[src/rtl/alu_result_collector.sv]
// alu_result_collector
//   Downstream stage of the ALU core. Captures each signed result strobed by
//   c_en into a show-ahead FIFO, presents the head over valid/ready, and keeps
//   a saturating running sum, a wrapping sequence tag and drop statistics.
//   Optional feature macro: ALU_RES_PARITY_EN adds out_par, the even parity of
//   {out_data, out_tag}, computed and stored per entry at push time.
module alu_result_collector #(
    parameter int DATA_W = 6,
    parameter int DEPTH  = 8,
    parameter int ACC_W  = 10,
    parameter int TAG_W  = 4
) (
    input  logic                       clk,
    input  logic                       rst_n,
    input  logic                       clr,
    input  logic                       c_en,
    input  logic signed [DATA_W-1:0]   c,
    output logic                       out_valid,
    input  logic                       out_ready,
    output logic signed [DATA_W-1:0]   out_data,
    output logic        [TAG_W-1:0]    out_tag,
    output logic signed [ACC_W-1:0]    acc,
    output logic [$clog2(DEPTH):0]     level,
    output logic                       full,
    output logic                       drop,
    output logic        [7:0]          drop_cnt
`ifdef ALU_RES_PARITY_EN
    ,
    output logic                       out_par
`endif
);

    localparam int PTR_W = $clog2(DEPTH);
    localparam int LVL_W = PTR_W + 1;
    localparam logic [LVL_W-1:0] LVL_ONE      = LVL_W'(1);
    localparam logic [LVL_W-1:0] LVL_NEARFULL = LVL_W'(DEPTH - 1);
    localparam logic signed [ACC_W-1:0] ACC_MAX = {1'b0, {(ACC_W-1){1'b1}}};
    localparam logic signed [ACC_W-1:0] ACC_MIN = {1'b1, {(ACC_W-1){1'b0}}};

    typedef enum logic [1:0] {
        ST_EMPTY   = 2'd0,
        ST_PARTIAL = 2'd1,
        ST_FULL    = 2'd2
    } state_e;

    state_e             state_q, state_d;
    logic [PTR_W-1:0]   wr_ptr_q, wr_ptr_d;
    logic [PTR_W-1:0]   rd_ptr_q, rd_ptr_d;
    logic [LVL_W-1:0]   level_q, level_d;
    logic [TAG_W-1:0]   tag_q, tag_d;
    logic signed [ACC_W-1:0] acc_q, acc_d;
    logic               drop_q, drop_d;
    logic [7:0]         drop_cnt_q, drop_cnt_d;

    logic [DATA_W-1:0]  data_mem [DEPTH];
    logic [TAG_W-1:0]   tag_mem  [DEPTH];
`ifdef ALU_RES_PARITY_EN
    logic               par_mem  [DEPTH];
`endif

    logic               push, pop, drop_now;
    logic [ACC_W:0]     acc_sum;

    // Handshake decode: clr suppresses both sides; a full FIFO still takes a
    // push when the head leaves in the same cycle.
    always_comb begin
        pop      = out_valid && out_ready && !clr;
        push     = c_en && !clr && (!full || pop);
        drop_now = c_en && !clr && full && !pop;
    end

    // Occupancy FSM: state register.
    always_ff @(posedge clk or negedge rst_n) begin
        if (!rst_n) state_q <= ST_EMPTY;
        else        state_q <= state_d;
    end

    // Occupancy FSM: next state from push/pop and current level.
    always_comb begin
        state_d = state_q;
        if (clr) begin
            state_d = ST_EMPTY;
        end else begin
            case (state_q)
                ST_EMPTY:   if (push) state_d = ST_PARTIAL;
                ST_PARTIAL: begin
                    if (push && !pop && level_q == LVL_NEARFULL)
                        state_d = ST_FULL;
                    else if (pop && !push && level_q == LVL_ONE)
                        state_d = ST_EMPTY;
                end
                ST_FULL:    if (pop && !push) state_d = ST_PARTIAL;
                default:    state_d = ST_EMPTY;
            endcase
        end
    end

    // Occupancy FSM: decoded status outputs.
    always_comb begin
        out_valid = (state_q != ST_EMPTY);
        full      = (state_q == ST_FULL);
    end

    // Pointer, level and tag next-state.
    always_comb begin
        wr_ptr_d = wr_ptr_q;
        rd_ptr_d = rd_ptr_q;
        level_d  = level_q;
        tag_d    = tag_q;
        if (clr) begin
            wr_ptr_d = '0;
            rd_ptr_d = '0;
            level_d  = '0;
            tag_d    = '0;
        end else begin
            // Power-of-two depth: pointers wrap by natural overflow.
            if (push) begin
                wr_ptr_d = wr_ptr_q + PTR_W'(1);
                tag_d    = tag_q + TAG_W'(1);
            end
            if (pop) rd_ptr_d = rd_ptr_q + PTR_W'(1);
            case ({push, pop})
                2'b10:   level_d = level_q + LVL_ONE;
                2'b01:   level_d = level_q - LVL_ONE;
                default: level_d = level_q;
            endcase
        end
    end

    // Saturating accumulate of accepted results; one guard bit detects overflow.
    always_comb begin
        acc_sum = {acc_q[ACC_W-1], acc_q}
                + {{(ACC_W+1-DATA_W){c[DATA_W-1]}}, c};
        acc_d   = acc_q;
        if (clr) begin
            acc_d = '0;
        end else if (push) begin
            if (acc_sum[ACC_W] != acc_sum[ACC_W-1])
                acc_d = acc_sum[ACC_W] ? ACC_MIN : ACC_MAX;
            else
                acc_d = acc_sum[ACC_W-1:0];
        end
    end

    // Drop accounting: sticky flag plus a count that sticks at 255.
    always_comb begin
        drop_d     = drop_q;
        drop_cnt_d = drop_cnt_q;
        if (clr) begin
            drop_d     = 1'b0;
            drop_cnt_d = '0;
        end else if (drop_now) begin
            drop_d = 1'b1;
            if (drop_cnt_q != 8'hFF) drop_cnt_d = drop_cnt_q + 8'd1;
        end
    end

    // Control and statistics registers.
    always_ff @(posedge clk or negedge rst_n) begin
        if (!rst_n) begin
            wr_ptr_q   <= '0;
            rd_ptr_q   <= '0;
            level_q    <= '0;
            tag_q      <= '0;
            acc_q      <= '0;
            drop_q     <= 1'b0;
            drop_cnt_q <= '0;
        end else begin
            wr_ptr_q   <= wr_ptr_d;
            rd_ptr_q   <= rd_ptr_d;
            level_q    <= level_d;
            tag_q      <= tag_d;
            acc_q      <= acc_d;
            drop_q     <= drop_d;
            drop_cnt_q <= drop_cnt_d;
        end
    end

    // Entry storage; contents are only observed through a valid head, so no reset.
    always_ff @(posedge clk) begin
        if (push) begin
            data_mem[wr_ptr_q] <= c;
            tag_mem[wr_ptr_q]  <= tag_q;
`ifdef ALU_RES_PARITY_EN
            par_mem[wr_ptr_q]  <= ^{c, tag_q};
`endif
        end
    end

    // Head presentation: forced to zero while empty so reset shows clean zeros.
    always_comb begin
        out_data = out_valid ? $signed(data_mem[rd_ptr_q]) : '0;
        out_tag  = out_valid ? tag_mem[rd_ptr_q] : '0;
`ifdef ALU_RES_PARITY_EN
        out_par  = out_valid ? par_mem[rd_ptr_q] : 1'b0;
`endif
    end

    // Status outputs straight from registers.
    always_comb begin
        acc      = acc_q;
        level    = level_q;
        drop     = drop_q;
        drop_cnt = drop_cnt_q;
    end

endmodule

[config.mk]
export PLATFORM = ihp-sg13g2
export DESIGN_NAME = alu_result_collector
export DESIGN_NICKNAME = d
export VERILOG_FILES = /design/src/rtl/alu_result_collector.sv
export SDC_FILE = /design/constraint.sdc
export NUM_CORES = 1
export LEC_CHECK = 0
export ABC_AREA = 1
export BUFFER_PORTS_ARGS = -buffer_cell sg13g2_buf_2
export CAP_MARGIN = 10
export CORE_AREA = 20 20 151 205
export CTS_BUF_LIST = sg13g2_buf_2 sg13g2_buf_4 sg13g2_buf_8
export DETAILED_ROUTE_END_ITERATION = 6
export DIE_AREA = 0 0 171 225
export SLEW_MARGIN = 30
export SYNTH_ARGS = -nofsm -noshare
export SYNTH_HDL_FRONTEND = slang
export SYNTH_SLANG_ARGS = --single-unit
[constraint.sdc]
create_clock -name clk -period 2.9 [get_ports clk]
set_input_delay 0.145 -clock clk [delete_from_list [all_inputs] [get_ports clk]]
set_output_delay 0.145 -clock clk [all_outputs]
set_load 0.05 [all_outputs]
# Yosys cells after proc, flatten, opt, wreduce, memory -nomap -nowiden
# Memories as Yosys holds them, arrays and structs flattened.
# Cells that the tools add are included.
# W data, S select, Z words.
# op_classes
magnitude_cmp,0
mux,27
n_mul,0
n_reduce_logical,24
n_div,0
eq_ne,11
shift,0
bitwise_logic,0
add_sub_neg,7
# ops
operator,count
$mux W10,4
$mux W8,3
$mux W4,4
$mux W3,4
$add A10 B6 Y11,1
$logic_and A1 B1 Y1,10
$mux W2,5
$reduce_bool A2 Y1,5
$add A4 B1 Y4 const B,2
$add A8 B1 Y8 const B,1
$ne A8 B8 Y1 const B,1
$pmux W4 S2,1
$add A3 B1 Y3 const B,2
$mux W6,1
$pmux W2 S3,1
$eq A2 B1 Y1 const B,2
$eq A2 B2 Y1 const B,2
$eq A4 B1 Y1 const B,1
$eq A4 B3 Y1 const B,1
$logic_not A1 Y1,4
$mux W1,4
$ne A4 B4 Y1 const B,1
$sub A4 B1 Y4 const B,1
$ne A3 B2 Y1 const B,1
other kinds (7),7
# word_totals
output_inout_bits,35
wordCells,79
ff_bits,35
in_bits,11
latch_bits,0
rom_bits,0
mem_bits_rw,80
n_memories,2
# memory_table
name,depth,width,rd,rd_ports_with_merged_regs,write_ports,line_no,text
data_mem,8,6,1,0,1,55,logic [DATA_W-1:0] data_mem [DEPTH];
tag_mem,8,4,1,0,1,56,logic [TAG_W-1:0] tag_mem [DEPTH];

# Depth between registers and ports, before layout
# Gate-level depths: netlist of the first run.
# depth
ltp_word,12
ltp_mapped,18
ltp_nobuf,18

# Least setup slack after synthesis of the first run
# Ideal clock, no wire load.
# synth_timing
path_kind,register to register
start,register acc_q[0] (netlist: acc[0])
end,register acc_q[8] (netlist: acc[8])
setup_ns,0.118
period_less_slack_ns,1.509
path_slack_ns,1.391
required_ns,2.782
t_arrival_ns,1.391
path_buffers,1
path_stages_with_launch,18
path_cell_list,dfrbpq_1 > nand2_2 > o21ai_1 > nand2_1 > nand2_2 > nand2_2 > nand2_2 > nand2_2 > nand2_2 > nand3_1 > nand2_2 > nand3_1 > nand3_1 > buf_8 > nand2_1 > nand2_1 > nand2_1 > nand2_1
# synth_between
elab_chain_len,5
elab_cells_between_ends,6
cone_classes,1 x add/sub; 1 x eq/ne; 4 x mux
# synth_lines
element,line_no,text
from (decl),51,"logic signed [ACC_W-1:0] acc_q, acc_d;"
from (signal assigned),165,acc_q <= '0;
from (signal assigned),173,acc_q <= acc_d;
$add A10 B6 Y11 (*),133,"+ {{(ACC_W+1-DATA_W){c[DATA_W-1]}}, c};"
$mux W10 / $ne A1 B1 Y1 (equally long branches),"139, 138",
$mux W10 (*),138,if (acc_sum[ACC_W] != acc_sum[ACC_W-1])
$mux W10 (*),137,end else if (push) begin
$mux W10 (*),135,if (clr) begin
# Mark *: on every way between the ends. The rest lies on a longest branch, timed or not. The select of a mux whose other input is x is not followed.
# A chain may end at the register's enable or synchronous reset.

# Worst setup path after layout of the first run
# layout_timing
start,register rd_ptr_q[0]
end,output port out_data[3]
# layout_between
elab_chain_len,2
# layout_lines
element,line_no,text
from (decl),48,"logic [PTR_W-1:0] rd_ptr_q, rd_ptr_d;"
from (signal assigned),170,rd_ptr_q <= rd_ptr_d;
$mem_v2 Z8 W6,-,
$mux W6,192,out_data = out_valid ? $signed(data_mem[rd_ptr_q]) : '0;
to (decl),20,"output logic signed [DATA_W-1:0] out_data,"
# No other way between the ends.

==> impl_metrics.env, run 1 <==
export IMPL_final_hold_viol_count=0
export IMPL_drive_gt1_frac=0.123
export IMPL_cts_root_buf="buf_8"
export IMPL_critical_path_class="reg -> out"
export IMPL_die_area_um2=38500
export IMPL_initial_core_util=0.444
export IMPL_cts_buffer_depth=3
export IMPL_netlist_instances=685
export IMPL_port_buffers=45
export IMPL_n_antenna_cell=0
export IMPL_synth_top_flop_cell="dfrbpq_1"
export IMPL_htreeDepth=5
export IMPL_postCtsSetupBuffers=0
export IMPL_io_pins=46
export IMPL_wl_per_cell_um=22.3
export IMPL_fmax_ghz=0.536
export IMPL_ctsResizeCount=0
export IMPL_r2r_slack_ns=1.09
export IMPL_outcome="complete, but fails checks"
export IMPL_grtUsageTotal=0.0715
export IMPL_drtIter0Drc=325
export IMPL_vias=5051
export IMPL_synth_seq_cells=115
export IMPL_grt_pass1_vias=4973
export IMPL_firstDrtPassIters=4
export IMPL_worst_setup_path_start_kind="flop"
export IMPL_cts_sinks=115
export IMPL_wl_metal3_um=8240
export IMPL_violations="fanout limit"
export IMPL_rsz0062_at_grt="no"
export IMPL_fin_crit_ns=1.87
export IMPL_ys_types=29
export IMPL_insertion_delay_ns=0.30
export IMPL_core_area_um2=23700
export IMPL_avgViaCountPerCell=5.70
export IMPL_die_x_um=171
export IMPL_hold_class="in -> async"
export IMPL_cp_arrival_ns=1.72
export IMPL_taps=0
export IMPL_worst_pin_slew_ns=0.322
export IMPL_tritoncts="built"
export IMPL_post_route_period_util=0.643
export IMPL_fin_skew_ns=0.00510
export IMPL_synth_warnings=1
export IMPL_rows=48
export IMPL_synth_avg_cell_area_um2=15.4
export IMPL_fillers=1343
export IMPL_setup_violations=0
export IMPL_grt_pass1_wl_um=31300
export IMPL_drv_fanout=1
export IMPL_fin_ws_ns=1.03
export IMPL_finalMaxSlewViolations=0
export IMPL_ant_nets=0
export IMPL_synthTopCellsByArea="dfrbpq_1 54%, nand2_1 11%, o21ai_1 8.8%, a21oi_1 4.6%, nor2_1 3.0%"
export IMPL_dp_hpwl_um=14800
export IMPL_ys_seq_area_frac=0.536
export IMPL_cap_viol_max_count=0
export IMPL_setup_tns_ns=0
export IMPL_yosysTopAreaCellShare=0.536
export IMPL_pre_cts_ws_ns=1.13
export IMPL_slew_headroom=0.872
export IMPL_place_congestion=0.525
export IMPL_cts_buffers=49
export IMPL_cts_hold_buf=0
export IMPL_grt_max_degree=17
export IMPL_power_density_nw_per_um2=387
export IMPL_routed_wl_um=19700
export IMPL_synth_largest_area_cell="dfrbpq_1"
export IMPL_crit_required_ns=2.76
export IMPL_gr_total_overflow=0
export IMPL_syn_area_um2=10500
export IMPL_clk_pin_slew_ns=0.02
export IMPL_path_max_fanout=7
export IMPL_die_height_um=225
export IMPL_drc_errors=0
export IMPL_route_metal4_wl_um=530
export IMPL_area_growth_synth_to_final_pct=21.6
export IMPL_p_leak_nw=748
export IMPL_antenna_found_initial=0
export IMPL_nets=886
export IMPL_vdd_drop_max_mv=6.36
export IMPL_end_kind="output port"
export IMPL_routedLengthmetal2_um=11000
report_power, final:
part | internal [W] | switching, W
Sequential | 0.00235 | 0.0000732
Clock | 0.00125 | 0.000571
Combinational | 0.000233 | 0.000477
per-stage QoR:
step | instances | hold slack (ns) | util | area [um2] | total power, W
floorplan | 764 | 0.242 | - | 11100 | 0.00294
global placement | 824 | 0.273 | 0.488 | 11600 | 0.00313
detailed placement | 824 | 0.279 | 0.488 | 11600 | 0.00315
CTS | 886 | 0.0277 | 0.540 | 12800 | 0.00498
global route | 886 | 0.0217 | 0.540 | 12800 | 0.00515
finish | 886 | 0.0468 | 0.540 | 12800 | 0.00495
registers in the layout (all words and copies together), names as in the netlist, 3 cells and up:
signal    flops
acc          10
data_mem     48
drop_cnt      8
rd_ptr_q      3
wr_ptr_q      3
level         4
tag_q         4
tag_mem      32
cell type report:
type                       instances  area, um2  share of cell area
inverter                          54        296              0.0231
timing repair buffer              94        764              0.0597
multi-input combinational        481       4290               0.335
sequential                       115       5630               0.441
clock buffer                      49       1160              0.0904
tie                               80        581              0.0454
clock inverter                    13       70.8             0.00553
metal layers:
metal | share of wire | track usage | vias up
Metal1 | - | - | 2662
Metal4 | 0.027 | 0 | 0
Metal2 | 0.56 | 0.186 | 2279
Metal3 | 0.42 | 0.108 | 110
Metal5 | 0 | 0 | -
critical path, cell delays in order (launching register included):
cell	delay, ns
dfrbpq_1	0.20
buf_1	0.14
inv_1	0.11
nor2_1	0.21
buf_1	0.27
o21ai_1	0.09
a21oi_1	0.09
nor2_1	0.06
a21oi_1	0.08
buf_2	0.17
placed cells by master (no fill, tap or decap), types with 20 or more instances in the layout:
master / n
a21oi_1: 53
buf_1: 49
buf_2: 45
buf_8: 49
dfrbpq_1: 115
inv_1: 66
nand2_1: 154
nand2b_1: 21
nand3_1: 20
nor2_1: 44
o21ai_1: 102
tiehi: 80
kinds of logic after synthesis:
logic type,share of synthesized area
simple gates,0.213
compound gates,0.156
flops,0.536
mux,0.0190
other cells,0.000690
xor+xnor,0.0193
buf+inv,0.0562
path summary, 6_finish.rpt:
kind                             start            end  cells after the start
min reg2reg                   tag_q[3]       tag_q[3]                      1
max reg2reg                 state_q[0]  tag_mem[7][0]                     12
min in group clk                   clr    drop_cnt[6]                      4
min                              rst_n    drop_cnt[5]                      1
max in group asynchronous        rst_n         acc[6]                      3
max                        rd_ptr_q[0]    out_data[3]                      9
cell usage after synthesis (2+ instances only):
master,instances
nand2_1,154
dfrbpq_1,115
o21ai_1,102
a21oi_1,53
inv_1,53
nor2_1,44
buf_1,26
nand2b_1,21
nand3_1,20
nor3_1,15
a21o_1,12
xor2_1,12
mux2_1,11
nand2_2,10
a22oi_1,8
buf_2,5
nor2b_1,5
and3_1,2
buf_8,2
nand3b_1,2
nor2_2,2
nor2b_2,2
nor4_1,2
xnor2_1,2
Power figures use the tool's default switching activity.
==> inputs of run 2 (changes only) <==
ABC_AREA = 0   (was 1)
CORE_AREA = 20 20 151 206   (was 20 20 151 205)
DIE_AREA = 0 0 171 226   (was 0 0 171 225)
PLACE_DENSITY = 0.66   (was not set)
clock period = 1.7 ns   (was 2.9 ns; I/O delays follow)
==> impl_metrics.env, run 2 <==
export IMPL_cts_buffer_depth=3
export IMPL_ys_types=35
export IMPL_route_metal4_wl_um=286
export IMPL_fin_crit_ns=1.56
export IMPL_final_cell_mix="115 x dfrbpq_1, 80 x tiehi, 72 x mux2_1, 53 x buf_1, 49 x buf_8"
export IMPL_core_area_um2=23700
export IMPL_hold_class="in -> async"
export IMPL_synth_seq_cells=115
export IMPL_rsz0062_at_grt="no"
export IMPL_firstDrtPassIters=4
export IMPL_routedLengthmetal2_um=10800
export IMPL_synthTopCellsByArea="dfrbpq_1 53%, mux2_1 12%, mux4_1 7.2%, nand2_1 2.6%, nor2_1 2.5%"
export IMPL_end_kind="output port"
export IMPL_synth_warnings=1
export IMPL_ant_nets=0
export IMPL_ys_seq_area_frac=0.532
export IMPL_finalMaxSlewViolations=0
export IMPL_drtIter0Drc=171
export IMPL_dpl_cell_count=645
export IMPL_taps=0
export IMPL_cts_hold_buf=0
export IMPL_synth_common_cells="115 x dfrbpq_1, 72 x mux2_1, 38 x nand2_1, 36 x nor2_1, 28 x buf_1"
export IMPL_wl_metal3_um=7470
export IMPL_htreeDepth=5
export IMPL_die_height_um=226
export IMPL_port_buffers=45
export IMPL_drc_errors=0
export IMPL_fmax_ghz=0.643
export IMPL_netlist_instances=510
export IMPL_synth_most_common_cell="dfrbpq_1"
export IMPL_cp_arrival_ns=1.47
export IMPL_cts_root_buf="buf_8"
export IMPL_insertion_delay_ns=0.30
export IMPL_regMostFlops="data_mem"
export IMPL_n_antenna_cell=0
export IMPL_final_hold_viol_count=0
export IMPL_synth_avg_cell_area_um2=20.8
export IMPL_area_growth_synth_to_final_pct=20.8
export IMPL_initial_core_util=0.447
export IMPL_grt_pass1_wl_um=29200
export IMPL_fin_cells=707
export IMPL_post_route_period_util=0.915
export IMPL_grt_max_degree=17
export IMPL_outcome="complete, but fails checks"
export IMPL_avgViaCountPerCell=5.83
export IMPL_nets=707
export IMPL_rows=48
export IMPL_critical_path_class="reg -> out"
export IMPL_tritoncts="built"
export IMPL_die_area_um2=38600
export IMPL_setup_tns_ns=0
export IMPL_fin_skew_ns=0.00706
export IMPL_worst_pin_slew_ns=0.307
export IMPL_fillers=1269
export IMPL_vdd_drop_max_mv=7.64
export IMPL_grtUsageTotal=0.0668
export IMPL_clk_pin_slew_ns=0.02
export IMPL_gr_total_overflow=0
export IMPL_largest_reg_flops=48
export IMPL_synth_top_flop_cell="dfrbpq_1"
export IMPL_final_common_cell="dfrbpq_1"
export IMPL_die_x_um=171
export IMPL_vias=4122
export IMPL_wl_per_cell_um=26.2
export IMPL_slew_headroom=0.878
export IMPL_setup_violations=0
export IMPL_fin_util=0.540
export IMPL_power_density_nw_per_um2=625
export IMPL_routed_wl_um=18500
export IMPL_grt_pass1_vias=4331
export IMPL_violations="fanout limit"
export IMPL_drive_gt1_frac=0.150
export IMPL_cts_sinks=115
export IMPL_place_congestion=0.501
export IMPL_dp_hpwl_um=13600
export IMPL_yosysTopAreaCellShare=0.532
export IMPL_path_max_fanout=8
export IMPL_cts_buffers=49
export IMPL_io_pins=46
export IMPL_crit_required_ns=1.62
export IMPL_worstSetupStartpoint="rd_ptr_q[2]"
export IMPL_whs_ns=0.0141
export IMPL_synth_largest_area_cell="dfrbpq_1"
export IMPL_worstReg2RegStart="acc[0]"
export IMPL_cap_viol_max_count=0
export IMPL_antenna_found_initial=0
export IMPL_p_leak_nw=762
export IMPL_worst_setup_path_start_kind="flop"
export IMPL_syn_area_um2=10600
export IMPL_drv_fanout=1
==> run 2: changes by cell type in the layout (fill, tap and decap cells not counted), sizes merged, moves of 11 or more <==
cell and delta:
inv -40, mux2 +66, o21ai -83, nand3 -11
a21oi -34, mux4 +20, nand2 -126
==> run 2: repair_timing <==
item | in CTS | in global routing
setup buffers | 0 | 0
setup endpoints to repair | 0 | 1
resized for setup | 0 | 1
==> run 2: worst max-delay path: stages, from the launching register on <==
cell and delay, ns:
dfrbpq_1 0.37, buf_1 0.26, mux4_1 0.28, nand2b_1 0.05, a21oi_1 0.07, buf_2 0.15
==> run 2: worst paths after layout <==
check | endpoint | slack, ns | cells after the start
worst max register to register | acc[6] | 0.20 | 8
max in group asynchronous | tag_q[2] | 1.22 | 3
worst min register to register | data_mem[5][3] | 0.29 | 2
min in group clk | data_mem[4][3] | 0.05 | 2
worst max-delay path | out_data[3] | 0.14 | 5
worst min-delay path | drop | 0.01 | 1
==> run 2: routing by layer <==
layer   vias to the layer above  global-route usage  share of wire
Metal5                        -                   0              0
Metal4                        0            0.000348          0.015
Metal3                       63              0.0970           0.40
Metal2                     1845               0.178           0.58
Metal1                     2214                   -              -
==> run 2: report_power, final <==
group	internal [W]	switching (W)	total [W]
sequential	0.00401	0.000130	0.00414
combinational	0.000345	0.000408	0.000753
clock	0.00213	0.000988	0.00311
==> run 2: final cells by class <==
class | count | area [um2] | share of cell area
Clock buffer | 49 | 1160 | 0.0903
Clock inverter | 13 | 70.8 | 0.00553
Inverter | 14 | 76.2 | 0.00595
Multi-Input combinational cell | 334 | 4450 | 0.347
Sequential cell | 115 | 5630 | 0.440
Tie cell | 80 | 581 | 0.0454
Timing Repair Buffer | 102 | 835 | 0.0652
==> run 2: per-stage QoR <==
step	area, um2	total power (W)	setup WS, ns
floorplan	11200	0.00474	0.209
global placement	11600	0.00490	0.253
detailed placement	11600	0.00492	0.214
CTS	12800	0.00803	0.0600
global route	12800	0.00827	0.0370
finish	12800	0.00800	0.144
==> run 2: cell families after synthesis <==
logic type | after synthesis | share of synthesized area
mux | 97 | 0.205
xor+xnor | 22 | 0.0301
buf+inv | 60 | 0.0479
simple gates | 160 | 0.133
compound gates | 55 | 0.0519
flops | 115 | 0.532
other cells | 1 | 0.000685
==> inputs of run 3 (changes only) <==
PLACE_DENSITY = not set   (was 0.66)
clock period = 1.6 ns   (was 1.7 ns; I/O delays follow)
==> impl_metrics.env, run 3 (synthesis results as in run 2) <==
export IMPL_path_buf_inv=1
export IMPL_whs_ns=0.0330
export IMPL_grtUsageTotal=0.0690
export IMPL_vias=4137
export IMPL_wl_metal3_um=7560
export IMPL_drtIter0Drc=151
export IMPL_violations="fanout limit"
export IMPL_worst_setup_path_start_kind="flop"
export IMPL_drv_fanout=1
export IMPL_insertion_delay_ns=0.30
export IMPL_final_area_um2=12800
export IMPL_fin_skew_ns=0.00839
export IMPL_cts_buffers=49
export IMPL_worstPathCellList="nand2b_1, nor2_1, nand2b_1, nor4_1, buf_2, mux2_1"
export IMPL_rsz0062_at_grt="no"
export IMPL_clk_pin_slew_ns=0.03
export IMPL_cap_viol_max_count=0
export IMPL_cts_sinks=115
export IMPL_hold_class="in -> async"
export IMPL_finalMaxSlewViolations=0
export IMPL_r2r_slack_ns=0.13
export IMPL_regMostFlops="data_mem"
export IMPL_grt_pass1_wl_um=29800
export IMPL_outcome="complete, but fails checks"
export IMPL_firstDrtPassIters=4
export IMPL_final_common_cell="dfrbpq_1"
export IMPL_htreeDepth=5
export IMPL_cpMostUsedCell="nand2b_1"
export IMPL_die_x_um=171
export IMPL_core_area_um2=23700
export IMPL_nets=708
export IMPL_taps=0
export IMPL_gr_total_overflow=0
export IMPL_setup_violations=0
export IMPL_largest_reg_flops=48
export IMPL_dp_hpwl_um=13700
export IMPL_cts_hold_buf=0
export IMPL_io_pins=46
export IMPL_final_cell_mix="114 x dfrbpq_1, 80 x tiehi, 72 x mux2_1, 53 x buf_1, 50 x buf_8"
export IMPL_die_height_um=226
export IMPL_postCtsSetupBuffers=0
export IMPL_routed_wl_um=18800
export IMPL_wl_per_cell_um=26.5
export IMPL_worst_pin_slew_ns=0.408
export IMPL_ant_nets=0
export IMPL_avgViaCountPerCell=5.84
export IMPL_die_area_um2=38600
export IMPL_routedLengthmetal2_um=11000
export IMPL_vdd_drop_max_mv=10.4
export IMPL_n_antenna_cell=0
export IMPL_crit_family="simple AND/OR/NAND/NOR gates"
export IMPL_final_hold_viol_count=0
export IMPL_port_buffers=45
export IMPL_fin_ws_ns=0.135
export IMPL_pre_cts_ws_ns=0.146
export IMPL_tritoncts="built"
export IMPL_grt_max_degree=17
export IMPL_drc_errors=0
export IMPL_critical_path_class="reg -> reg"
export IMPL_drive_gt1_frac=0.153
export IMPL_route_metal4_wl_um=254
export IMPL_fmax_ghz=0.682
export IMPL_slew_headroom=0.837
export IMPL_ctsResizeCount=0
export IMPL_end_kind="flop"
export IMPL_place_area_um2=11600
export IMPL_power_density_nw_per_um2=664
export IMPL_area_growth_synth_to_final_pct=21.0
export IMPL_dpl_cell_count=646
export IMPL_crit_path_top_delay_cell="nor4_1"
export IMPL_rows=48
export IMPL_cp_arrival_ns=1.64
export IMPL_max_stage_delay_ns=0.36
export IMPL_place_congestion=0.499
export IMPL_cts_root_buf="buf_8"
export IMPL_fin_crit_ns=1.47
export IMPL_antenna_found_initial=0
export IMPL_crit_required_ns=1.77
export IMPL_p_leak_nw=758
export IMPL_cts_buffer_depth=3
export IMPL_fin_cells=708
export IMPL_setup_tns_ns=0
export IMPL_post_route_period_util=0.916
export IMPL_grt_pass1_vias=4377
export IMPL_initial_core_util=0.447
export IMPL_path_max_fanout=7
## run 3: worst paths after layout
check                                from              to  cells after the start
max in group asynchronous           rst_n     rd_ptr_q[0]                      3
max                            state_q[0]  data_mem[4][0]                      6
min reg2reg                data_mem[6][3]  data_mem[6][3]                      2
min in group clk                     c[3]  data_mem[2][3]                      2
max reg2reg                    state_q[0]  data_mem[4][0]                      6
min                                 rst_n     drop_cnt[7]                      1
## run 3: routing by layer
metal / vias up / part of all wire / GRT usage
Metal3: 53 / 0.40 / 0.0988
Metal1: 2214 / - / -
Metal4: 0 / 0.014 / 0.000116
Metal2: 1870 / 0.58 / 0.186
Metal5: - / 0 / 0
## run 3: cell type report
type	count	area, um2
inverters	14	76.2
multi-input cells	334	4450
flip-flops and latches	115	5640
tie cells	80	581
repair buffers	103	858
fillers	1282	10900
clock buffers	49	1160
clock inverters	13	70.8
## run 3: through the flow
| stage | power, W | util |
|---|---|---|
| 6_report | 0.00851 | 0.541 |
| 5_1_grt | 0.00880 | 0.541 |
| 4_1_cts | 0.00854 | 0.541 |
| 3_5_place_dp | 0.00523 | 0.490 |
| 3_3_place_gp | 0.00521 | 0.490 |
| 2_1_floorplan | 0.00503 | - |
## run 3: where the power goes
| group | switching (W) | internal [W] | total (W) |
|---|---|---|---|
| combinational | 0.000443 | 0.000366 | 0.000809 |
| sequential | 0.000133 | 0.00426 | 0.00439 |
| clock | 0.00105 | 0.00226 | 0.00331 |
| total | 0.00163 | 0.00688 | 0.00851 |
